`config.mk`:
```
export PLATFORM = ihp-sg13g2
export DESIGN_NAME = pelican_mac_ctrl_flat
export DESIGN_NICKNAME = d
export VERILOG_FILES = /design/src/rtl/pelican_pkg.sv /design/src/rtl/pelican_mac_ctrl_if.sv /design/src/rtl/pelican_job_buf.sv /design/src/rtl/pelican_mac_ctrl.sv /design/src/flat_wrapper.sv
export SDC_FILE = /design/constraint.sdc
export NUM_CORES = 2
export LEC_CHECK = 0
export BUFFER_PORTS_ARGS = -buffer_cell sg13g2_buf_2
export CAP_MARGIN = 20
export CORE_UTILIZATION = 55
export DETAILED_ROUTE_END_ITERATION = 12
export PLACE_DENSITY = 0.79
export SKIP_LAST_GASP = 1
export SYNTH_ARGS = -nofsm -noshare
export SYNTH_HDL_FRONTEND = slang
export SYNTH_SLANG_ARGS = --single-unit
export TNS_END_PERCENT = 20
```
`constraint.sdc`:
```
create_clock -name clk -period 3.65 [get_ports clk]
set_clock_uncertainty 0.1 [all_clocks]
set_input_delay 0.73 -clock clk [delete_from_list [all_inputs] [get_ports clk]]
set_output_delay 0.73 -clock clk [all_outputs]
set_load 0.02 [all_outputs]
```
`src/rtl/pelican_pkg.sv`:
```
// Shared types and constants for the Pelican MAC job sequencer.
package pelican_pkg;

  localparam int BLK_W       = 128;
  localparam int DEF_NUM_BLK = 4;
  localparam int DEF_TIMEOUT = 255;

  typedef enum logic [2:0] {
    IDLE,
    COLLECT,
    IVLD,
    RUN,
    TAG
  } state_e;

endpackage

```
`src/rtl/pelican_mac_ctrl_if.sv`:
```
// Job input stream and tag output stream between the bus adapter and the
// Pelican MAC job sequencer.
interface pelican_mac_ctrl_if;
  import pelican_pkg::*;

  logic             in_valid;
  logic             in_ready;
  logic [BLK_W-1:0] in_data;
  logic             tag_valid;
  logic             tag_ready;
  logic [BLK_W-1:0] tag;

  modport master (
    output in_valid, in_data, tag_ready,
    input  in_ready, tag_valid, tag
  );

  modport slave (
    input  in_valid, in_data, tag_ready,
    output in_ready, tag_valid, tag
  );

endinterface

```
`src/rtl/pelican_job_buf.sv`:
```
// Job buffer: IV, key and NUM_BLK message block registers. Written by word
// position (0 = IV, 1 = key, 2.. = blocks), read by block index or key select.
module pelican_job_buf
  import pelican_pkg::*;
#(
  parameter int NUM_BLK = DEF_NUM_BLK,
  parameter int CW      = $clog2(DEF_NUM_BLK + 2)
) (
  input  logic             clk,
  input  logic             rst,
  input  logic             wr_en_i,
  input  logic [CW-1:0]    wr_sel_i,
  input  logic [BLK_W-1:0] wr_data_i,
  input  logic             rd_key_i,
  input  logic [CW-1:0]    rd_idx_i,
  output logic [BLK_W-1:0] iv_o,
  output logic [BLK_W-1:0] rd_data_o
);

  logic [BLK_W-1:0] iv_q;
  logic [BLK_W-1:0] key_q;
  logic [BLK_W-1:0] blk_q [NUM_BLK];

  // Store the accepted word in the slot chosen by its position in the job;
  // reset discards the whole job.
  always_ff @(posedge clk) begin
    if (rst) begin
      iv_q  <= '0;
      key_q <= '0;
      for (int i = 0; i < NUM_BLK; i++) blk_q[i] <= '0;
    end else if (wr_en_i) begin
      if (wr_sel_i == CW'(0)) iv_q <= wr_data_i;
      if (wr_sel_i == CW'(1)) key_q <= wr_data_i;
      for (int i = 0; i < NUM_BLK; i++) begin
        if (wr_sel_i == CW'(i + 2)) blk_q[i] <= wr_data_i;
      end
    end
  end

  // Key wins while selected; an index past the last block reads as zero.
  always_comb begin
    rd_data_o = '0;
    if (rd_key_i) begin
      rd_data_o = key_q;
    end else begin
      for (int i = 0; i < NUM_BLK; i++) begin
        if (rd_idx_i == CW'(i)) rd_data_o = blk_q[i];
      end
    end
  end

  assign iv_o = iv_q;

endmodule

```
`src/rtl/pelican_mac_ctrl.sv`:
```
// Pelican MAC job sequencer: buffers a whole job (IV, key, NUM_BLK blocks),
// then runs the core and serves its key/message strobes, and holds the tag
// until the consumer takes it.
// Optional watchdog: define PELICAN_CTRL_TIMEOUT_EN to bound RUN to TIMEOUT
// cycles; on expiry err is set and a zero tag is delivered.
module pelican_mac_ctrl
  import pelican_pkg::*;
#(
  parameter int NUM_BLK = DEF_NUM_BLK,
  parameter int TIMEOUT = DEF_TIMEOUT
) (
  input  logic             clk,
  input  logic             rst,
  pelican_mac_ctrl_if.slave bus,
  output logic             busy,
  output logic             err,
  output logic             core_rst,
  output logic             core_load_iv,
  output logic [BLK_W-1:0] core_din,
  input  logic             core_load_k,
  input  logic             core_load_m,
  input  logic [BLK_W-1:0] core_dout,
  input  logic             core_done
);

  localparam int            CW        = $clog2(NUM_BLK + 2);
  localparam logic [CW-1:0] LAST_WORD = CW'(NUM_BLK + 1);
  localparam logic [CW-1:0] MAX_IDX   = CW'(NUM_BLK);

  state_e           state_q, state_d;
  logic [CW-1:0]    cnt_q, cnt_d;
  logic [CW-1:0]    idx_q, idx_d;
  logic             m_q, m_d;
  logic             err_q, err_d;
  logic [BLK_W-1:0] tag_q, tag_d;

  logic             ready;
  logic             accept;
  logic [CW-1:0]    wr_sel;
  logic             rd_key;
  logic [BLK_W-1:0] iv_word;
  logic [BLK_W-1:0] rd_word;
  logic             wd_expired;

  assign ready  = !rst && (state_q == IDLE || state_q == COLLECT);
  assign accept = ready && bus.in_valid;
  assign wr_sel = (state_q == IDLE) ? '0 : cnt_q;
  assign m_d    = (state_q == RUN) && core_load_m;

  pelican_job_buf #(
    .NUM_BLK (NUM_BLK),
    .CW      (CW)
  ) u_buf (
    .clk       (clk),
    .rst       (rst),
    .wr_en_i   (accept),
    .wr_sel_i  (wr_sel),
    .wr_data_i (bus.in_data),
    .rd_key_i  (rd_key),
    .rd_idx_i  (idx_q),
    .iv_o      (iv_word),
    .rd_data_o (rd_word)
  );

`ifdef PELICAN_CTRL_TIMEOUT_EN
  localparam int TW = $clog2(TIMEOUT + 1);
  logic [TW-1:0] wd_q;

  // Watchdog counts cycles spent in RUN and restarts outside it.
  always_ff @(posedge clk) begin
    if (rst || state_q != RUN) begin
      wd_q <= '0;
    end else if (wd_q != TW'(TIMEOUT)) begin
      wd_q <= wd_q + 1'b1;
    end
  end

  assign wd_expired = (wd_q == TW'(TIMEOUT - 1));
`else
  assign wd_expired = 1'b0;
`endif

  // State, counters, sticky error and captured tag.
  always_ff @(posedge clk) begin
    if (rst) begin
      state_q <= IDLE;
      cnt_q   <= '0;
      idx_q   <= '0;
      m_q     <= 1'b0;
      err_q   <= 1'b0;
      tag_q   <= '0;
    end else begin
      state_q <= state_d;
      cnt_q   <= cnt_d;
      idx_q   <= idx_d;
      m_q     <= m_d;
      err_q   <= err_d;
      tag_q   <= tag_d;
    end
  end

  // Next-state and core-facing outputs; the core is held in reset everywhere
  // except RUN so it always starts a job from a clean state.
  always_comb begin
    state_d       = state_q;
    cnt_d         = cnt_q;
    idx_d         = idx_q;
    err_d         = err_q;
    tag_d         = tag_q;
    core_rst      = 1'b1;
    core_load_iv  = 1'b0;
    core_din      = '0;
    rd_key        = 1'b0;
    bus.tag_valid = 1'b0;

    case (state_q)
      IDLE: begin
        if (accept) begin
          cnt_d   = CW'(1);
          state_d = COLLECT;
        end
      end
      COLLECT: begin
        if (accept) begin
          if (cnt_q == LAST_WORD) state_d = IVLD;
          else                    cnt_d   = cnt_q + 1'b1;
        end
      end
      IVLD: begin
        core_load_iv = 1'b1;
        core_din     = iv_word;
        idx_d        = '0;
        state_d      = RUN;
      end
      RUN: begin
        core_rst = rst;
        rd_key   = core_load_k;
        core_din = rd_word;
        if (m_q && idx_q != MAX_IDX) idx_d = idx_q + 1'b1;
        if (core_load_m && idx_q == MAX_IDX) err_d = 1'b1;
        if (core_done) begin
          tag_d   = core_dout;
          state_d = TAG;
        end else if (wd_expired) begin
          err_d   = 1'b1;
          tag_d   = '0;
          state_d = TAG;
        end
      end
      TAG: begin
        bus.tag_valid = 1'b1;
        if (bus.tag_ready) state_d = IDLE;
      end
      default: state_d = IDLE;
    endcase
  end

  assign bus.in_ready = ready;
  assign bus.tag      = tag_q;
  assign busy         = (state_q != IDLE);
  assign err          = err_q;

endmodule
```
`src/flat_wrapper.sv`:
```
// flat-port wrapper written by rule: the top's interface ports become plain ports
module pelican_mac_ctrl_flat import pelican_pkg::*;
#(
  parameter int NUM_BLK = DEF_NUM_BLK,
  parameter int TIMEOUT = DEF_TIMEOUT
)
  (clk, rst, busy, err, core_rst, core_load_iv, core_din, core_load_k, core_load_m, core_dout, core_done, bus_in_valid, bus_in_data, bus_tag_ready, bus_in_ready, bus_tag_valid, bus_tag);
  pelican_mac_ctrl_if bus_i ();
  input  logic clk;
  input  logic rst;
  output logic busy;
  output logic err;
  output logic core_rst;
  output logic core_load_iv;
  output logic [BLK_W-1:0] core_din;
  input  logic core_load_k;
  input  logic core_load_m;
  input  logic [BLK_W-1:0] core_dout;
  input  logic core_done;
  input wire logic [$bits(bus_i.in_valid)-1:0] bus_in_valid;
  input wire logic [$bits(bus_i.in_data)-1:0] bus_in_data;
  input wire logic [$bits(bus_i.tag_ready)-1:0] bus_tag_ready;
  output wire logic [$bits(bus_i.in_ready)-1:0] bus_in_ready;
  output wire logic [$bits(bus_i.tag_valid)-1:0] bus_tag_valid;
  output wire logic [$bits(bus_i.tag)-1:0] bus_tag;
  assign bus_i.in_valid = bus_in_valid;
  assign bus_i.in_data = bus_in_data;
  assign bus_i.tag_ready = bus_tag_ready;
  assign bus_in_ready = bus_i.in_ready;
  assign bus_tag_valid = bus_i.tag_valid;
  assign bus_tag = bus_i.tag;
  pelican_mac_ctrl #(.NUM_BLK(NUM_BLK), .TIMEOUT(TIMEOUT)) u_core (.clk(clk), .rst(rst), .bus(bus_i), .busy(busy), .err(err), .core_rst(core_rst), .core_load_iv(core_load_iv), .core_din(core_din), .core_load_k(core_load_k), .core_load_m(core_load_m), .core_dout(core_dout), .core_done(core_done));
endmodule
```
Word-level counts from Yosys, hierarchy flattened
Memory sizes are Yosys's and may differ from the RTL's.
Index checks and enable logic that the tools add are counted.
{"block": "op_classes", "addsub": 2, "bitwise_logic": 4, "n_reduce_logical": 20, "eq_ne": 22, "muxes": 45}
{"cell": "$mux 128", "count": 10}
{"cell": "$pmux 128 s2", "count": 1}
{"cell": "$mux 3", "count": 9}
{"cell": "$mux 1", "count": 22}
{"cell": "$eq 3x2->1 const B", "count": 6}
{"cell": "$eq 3x3->1 const B", "count": 5}
{"cell": "$pmux 3 s5", "count": 1}
{"cell": "$pmux 3 s2", "count": 2}
{"cell": "$ne 2x2->1 const B", "count": 5}
{"cell": "$reduce_and 2->1", "count": 5}
{"cell": "$eq 3x1->1 const B", "count": 3}
{"cell": "$logic_not 3->1", "count": 3}
{"cell": "$add 3x1->3 const B", "count": 2}
{"cell": "$logic_and 1x1->1", "count": 5}
{"cell": "$reduce_and 5->1", "count": 1}
{"cell": "$ne 2x1->1 const B", "count": 2}
{"cell": "$or 1x1->1", "count": 4}
{"cell": "$reduce_and 4->1", "count": 1}
{"cell": "$reduce_bool 2->1", "count": 2}
{"cell": "$ne 3x3->1 const B", "count": 1}
{"cell": "$reduce_bool 3->1", "count": 1}
{"cell": "$logic_not 1->1", "count": 1}
{"cell": "$logic_or 1x1->1", "count": 1}
{"block": "word_totals", "ram_bits": 512, "memories": 1, "inputBits": 263, "output_inout_bits": 262, "regBits": 395, "word_cells": 102}
{"memory": "u_core.u_buf.blk_q", "depth": 4, "width": 128, "read_ports": 4, "rd_clocked_by_memory_dff": 0, "wr": 4, "line_no": "pelican_job_buf.sv:22", "rtl": "logic [BLK_W-1:0] blk_q [NUM_BLK];"}

Logic depth before layout (Yosys ltp)
{"block": "depth", "depth_word": 8, "ltp_mapped": 10, "mapped_depth_nobuf": 4}

By module
From an unflattened synthesis, not the netlist that was laid out.
{"block": "hier_totals", "hier_cells": 4280, "area_unflattened_um2": 88552.4}
{"mod": "pelican_job_buf", "n_inst": 1, "area_each_um2": 71780.1, "cells_each": 3206}
{"mod": "pelican_mac_ctrl", "n_inst": 1, "area_each_um2": 16772.3, "cells_each": 1074}

Worst setup path before layout
Ideal clock, no wire load.
{"block": "synth_timing", "path_type": "input to output", "from": "input port rst", "to": "output port bus_in_ready", "t_arrival_ns": 1.272, "required_time_ns": 2.820, "setup_slack_ns": 1.548, "stages": 5, "path_buffers": 4, "path_cell_list": "buf_8 buf_8 buf_2 buf_1 nor2_1"}
{"block": "synth_via", "elab_chain_len": 2}
{"item": "start, declared", "line_no": "flat_wrapper.sv:10", "rtl": "input logic rst;"}
{"item": "$logic_not 1->1", "line_no": "pelican_mac_ctrl.sv:45", "rtl": "assign ready = !rst && (state_q == IDLE || state_q == COLLECT);"}
{"item": "$logic_and 1x1->1", "line_no": "pelican_mac_ctrl.sv:45"}
{"item": "end, declared", "line_no": "flat_wrapper.sv:23", "rtl": "output wire logic [$bits(bus_i.in_ready)-1:0] bus_in_ready;"}
No other way between the ends.

Worst setup path after layout
{"block": "layout_timing", "from": "register u_core.state_q[0]", "to": "output port core_din[78]"}
{"block": "layout_via", "elab_chain_len": 4, "word_cells_on_any_way": 5, "cone_classes": "eq/ne (2); mux (3)"}
{"item": "start, declared", "line_no": "pelican_mac_ctrl.sv:30", "rtl": "state_e state_q, state_d;"}
{"item": "start signal, assigned", "line_no": "pelican_mac_ctrl.sv:93", "rtl": "state_q <= state_d;"}
{"item": "$eq 3x2->1", "line_no": "pelican_mac_ctrl.sv:116", "rtl": "case (state_q)"}
{"item": "$mux 1", "line_no": "pelican_mac_ctrl.sv:116"}
{"item": "$mux 128", "line_no": "pelican_job_buf.sv:43", "rtl": "if (rd_key_i) begin"}
{"item": "$pmux 128 s2 (*)", "line_no": "pelican_mac_ctrl.sv:116"}
{"item": "end, declared", "line_no": "flat_wrapper.sv:15", "rtl": "output logic [BLK_W-1:0] core_din;"}
Every way passes the cells marked *; elsewhere a longest branch is shown, timed or not.

==> impl_metrics.json <==
{
  "drtIter0Drc": 1943,
  "ff_latch_area_mm2": 0.04443,
  "die_area_mm2": 0.1878,
  "finalCritPeriodShare_pct": 84.66,
  "status": "complete, but fails checks",
  "worstPathMaxFanout": 8,
  "maxCapViolCount": 0,
  "grt_pass1_wl_um": 262000,
  "slew_viol_final": 0,
  "rows": 105,
  "cts.path.max_buffers": 4,
  "synth_top_cell_by_area": "dfrbpq_1",
  "ant_nets": 0,
  "end_kind": "output port",
  "ioPinCount": 525,
  "mostFrequentLayoutCells": "dfrbpq_1 (907), tiehi (907), buf_2 (567)",
  "fin_ws_ns": 0.5598,
  "overflow": 0,
  "fin_nets": 6415,
  "die_h_um": 433.4,
  "power-per-cell-area_mw_per_mm2": 242.7,
  "htree_num_levels": 5,
  "rsz0062_at_grt": "no",
  "die_w_um": 433.4,
  "power_w": 0.02489,
  "ys_seq_area_share_pct": 50.91,
  "ys_types": 35,
  "diodes": 0,
  "synth.area.top_cells": "dfrbpq_1 (51%), nand2_2 (6.0%), mux4_1 (5.6%), o21ai_1 (5.4%), nand2b_1 (5.4%)",
  "wl_per_cell_um": 27.95,
  "path_class": "reg2out",
  "core_mm2": 0.1579,
  "cts_resized": 0,
  "grt_pass1_vias": 36250,
  "synth_top_area_share_pct": 50.91,
  "rrSetupSlack_ns": 1.48,
  "hold_class": "reg2reg",
  "cp-start-kind": "flop",
  "worstPathArrival_ns": 2.26,
  "dpl_cell_area_mm2": 0.09447,
  "grtUsageTotal_pct": 11.56,
  "cts_hold_buffers": 0,
  "postCtsSetupBuffers": 0,
  "finalWirelength_um": 172300,
  "vias": 34720,
  "fin_setup_tns_ns": 0,
  "drc": 0,
  "hold_viol": 0,
  "area_growth_pct": 17.48,
  "worst_slew_pin_slew_ns": 0.8003,
  "cts.sinks": 907,
  "netlist_area_mm2": 0.08729,
  "cts_root_buf": "buf_16",
  "setup_viol": 0,
  "fill_cells": 7463,
  "fin_area_mm2": 0.1025,
  "post-dp-hpwl_um": 131600,
  "grt_max_degree": 17,
  "drv_fanout": 1,
  "drive_above_1_share_pct": 20.37,
  "p_leak_nw": 4136,
  "fmax_mhz": 323.6,
  "ys.flop_type": "dfrbpq_1",
  "cp.required_ns": 2.82,
  "cts_tree": "done",
  "synth-seq-cells": 907,
  "start_util_pct": 55.27,
  "syn_inst": 4511,
  "hold_slack_ns": 0.1940,
  "viasPerCell": 5.632,
  "slew_headroom_pct": 68.08,
  "clk_pin_slew_ns": 0.02,
  "synth.avg_cell_area_um2": 19.35,
  "dp_worst_setup_slack_ns": 0.8074,
  "period_minus_slack_ns": 3.090,
  "place_congestion": 0.6013,
  "numCtsBuffers": 163,
  "ys_warn_count": 1,
  "multi_input_area_mm2": 0.03425,
  "ir_worst_vdd_mv": 9.777,
  "violations": "max-fanout violations",
  "io_buffers": 524,
  "nWellTaps": 0,
  "antenna_found_initial": 0,
  "drtPass1Iterations": 6,
  "insertion_delay_ns": 0.39
}
==> cell type report <==
type	count	share of cell area (%)
Sequential cell	907	43.33
Multi-Input combinational cell	3083	33.40
Timing Repair Buffer	1082	8.930
Clock buffer	178	7.874
Tie cell	907	6.419
Inverter	8	0.04424
==> flip-flops by register name (all words and copies together), names as in the netlist <==
name / count
u_core.idx_q: 3
u_core.bus.tag: 128
u_core.state_q: 3
u_core.u_buf.iv_o: 128
u_core.u_buf.blk_q: 512
u_core.err: 1
u_core.u_buf.key_q: 128
u_core.cnt_q: 3
u_core.m_q: 1
==> worst max-delay path, stage by stage, from the launching register on <==
cell and delay [ns]:
dfrbpq_1 0.24, nand3b_1 0.40, nor3_2 0.40, buf_8 0.18, buf_1 0.20, buf_1 0.20
nand2_1 0.08, nand2_1 0.05, buf_2 0.11
==> cell families after synthesis <==
family,share of synthesized area [%]
other cells,0.008315
buf+inv,9.853
flops,50.91
simple gates,19.83
compound gates,8.490
mux,10.91
==> where the power goes <==
part / total [W] / switching, W / internal (W)
Combinational: 0.000815 / 0.000440 / 0.000375
Sequential: 0.0137 / 0.0000529 / 0.0137
Clock: 0.0104 / 0.00327 / 0.00709
Total: 0.0249 / 0.00376 / 0.0211
==> through the flow <==
| step | utilization (%) | instances |
|---|---|---|
| global placement | 59.82 | 5987 |
| detailed placement | 59.82 | 5987 |
| CTS | 64.93 | 6165 |
| floorplan | - | 5417 |
| finish | 64.93 | 6165 |
| global route | 64.93 | 6165 |
==> cells in the mapped netlist (2+ instances only) <==
| cell | instances |
|---|---|
| a21o_1 | 2 |
| a21oi_1 | 139 |
| a221oi_1 | 3 |
| a22oi_1 | 129 |
| and2_1 | 2 |
| buf_1 | 236 |
| buf_16 | 69 |
| buf_2 | 50 |
| buf_4 | 49 |
| buf_8 | 108 |
| dfrbpq_1 | 907 |
| inv_1 | 7 |
| mux2_1 | 256 |
| mux4_1 | 128 |
| nand2_1 | 547 |
| nand2_2 | 481 |
| nand2b_1 | 515 |
| nand2b_2 | 2 |
| nand3_1 | 2 |
| nand3b_1 | 6 |
| nor2_1 | 11 |
| nor2b_1 | 319 |
| nor3_1 | 6 |
| nor4_1 | 3 |
| nor4_2 | 4 |
| o21ai_1 | 516 |
| or2_1 | 4 |
| or3_1 | 3 |
==> metal layers <==
layer / wire length, µm / part of all wire (%) / GRT usage (%)
Metal5: 16 / 0.0093 / 0
Metal4: 3622 / 2.1 / 0.1198
Metal3: 77220 / 45 / 18.65
Metal2: 91470 / 53 / 28.35
==> path summary, 6_finish.rpt <==
kind / cells past startpoint / from / to
setup / recovery: 8 / u_core.state_q[0] / core_din[78]
hold / removal: 2 / u_core.bus.tag[25] / u_core.bus.tag[25]
setup reg to reg: 8 / u_core.state_q[0] / u_core.u_buf.blk_q[2][65]
hold reg to reg: 2 / u_core.bus.tag[25] / u_core.bus.tag[25]
(Power assumes the default switching activity.)
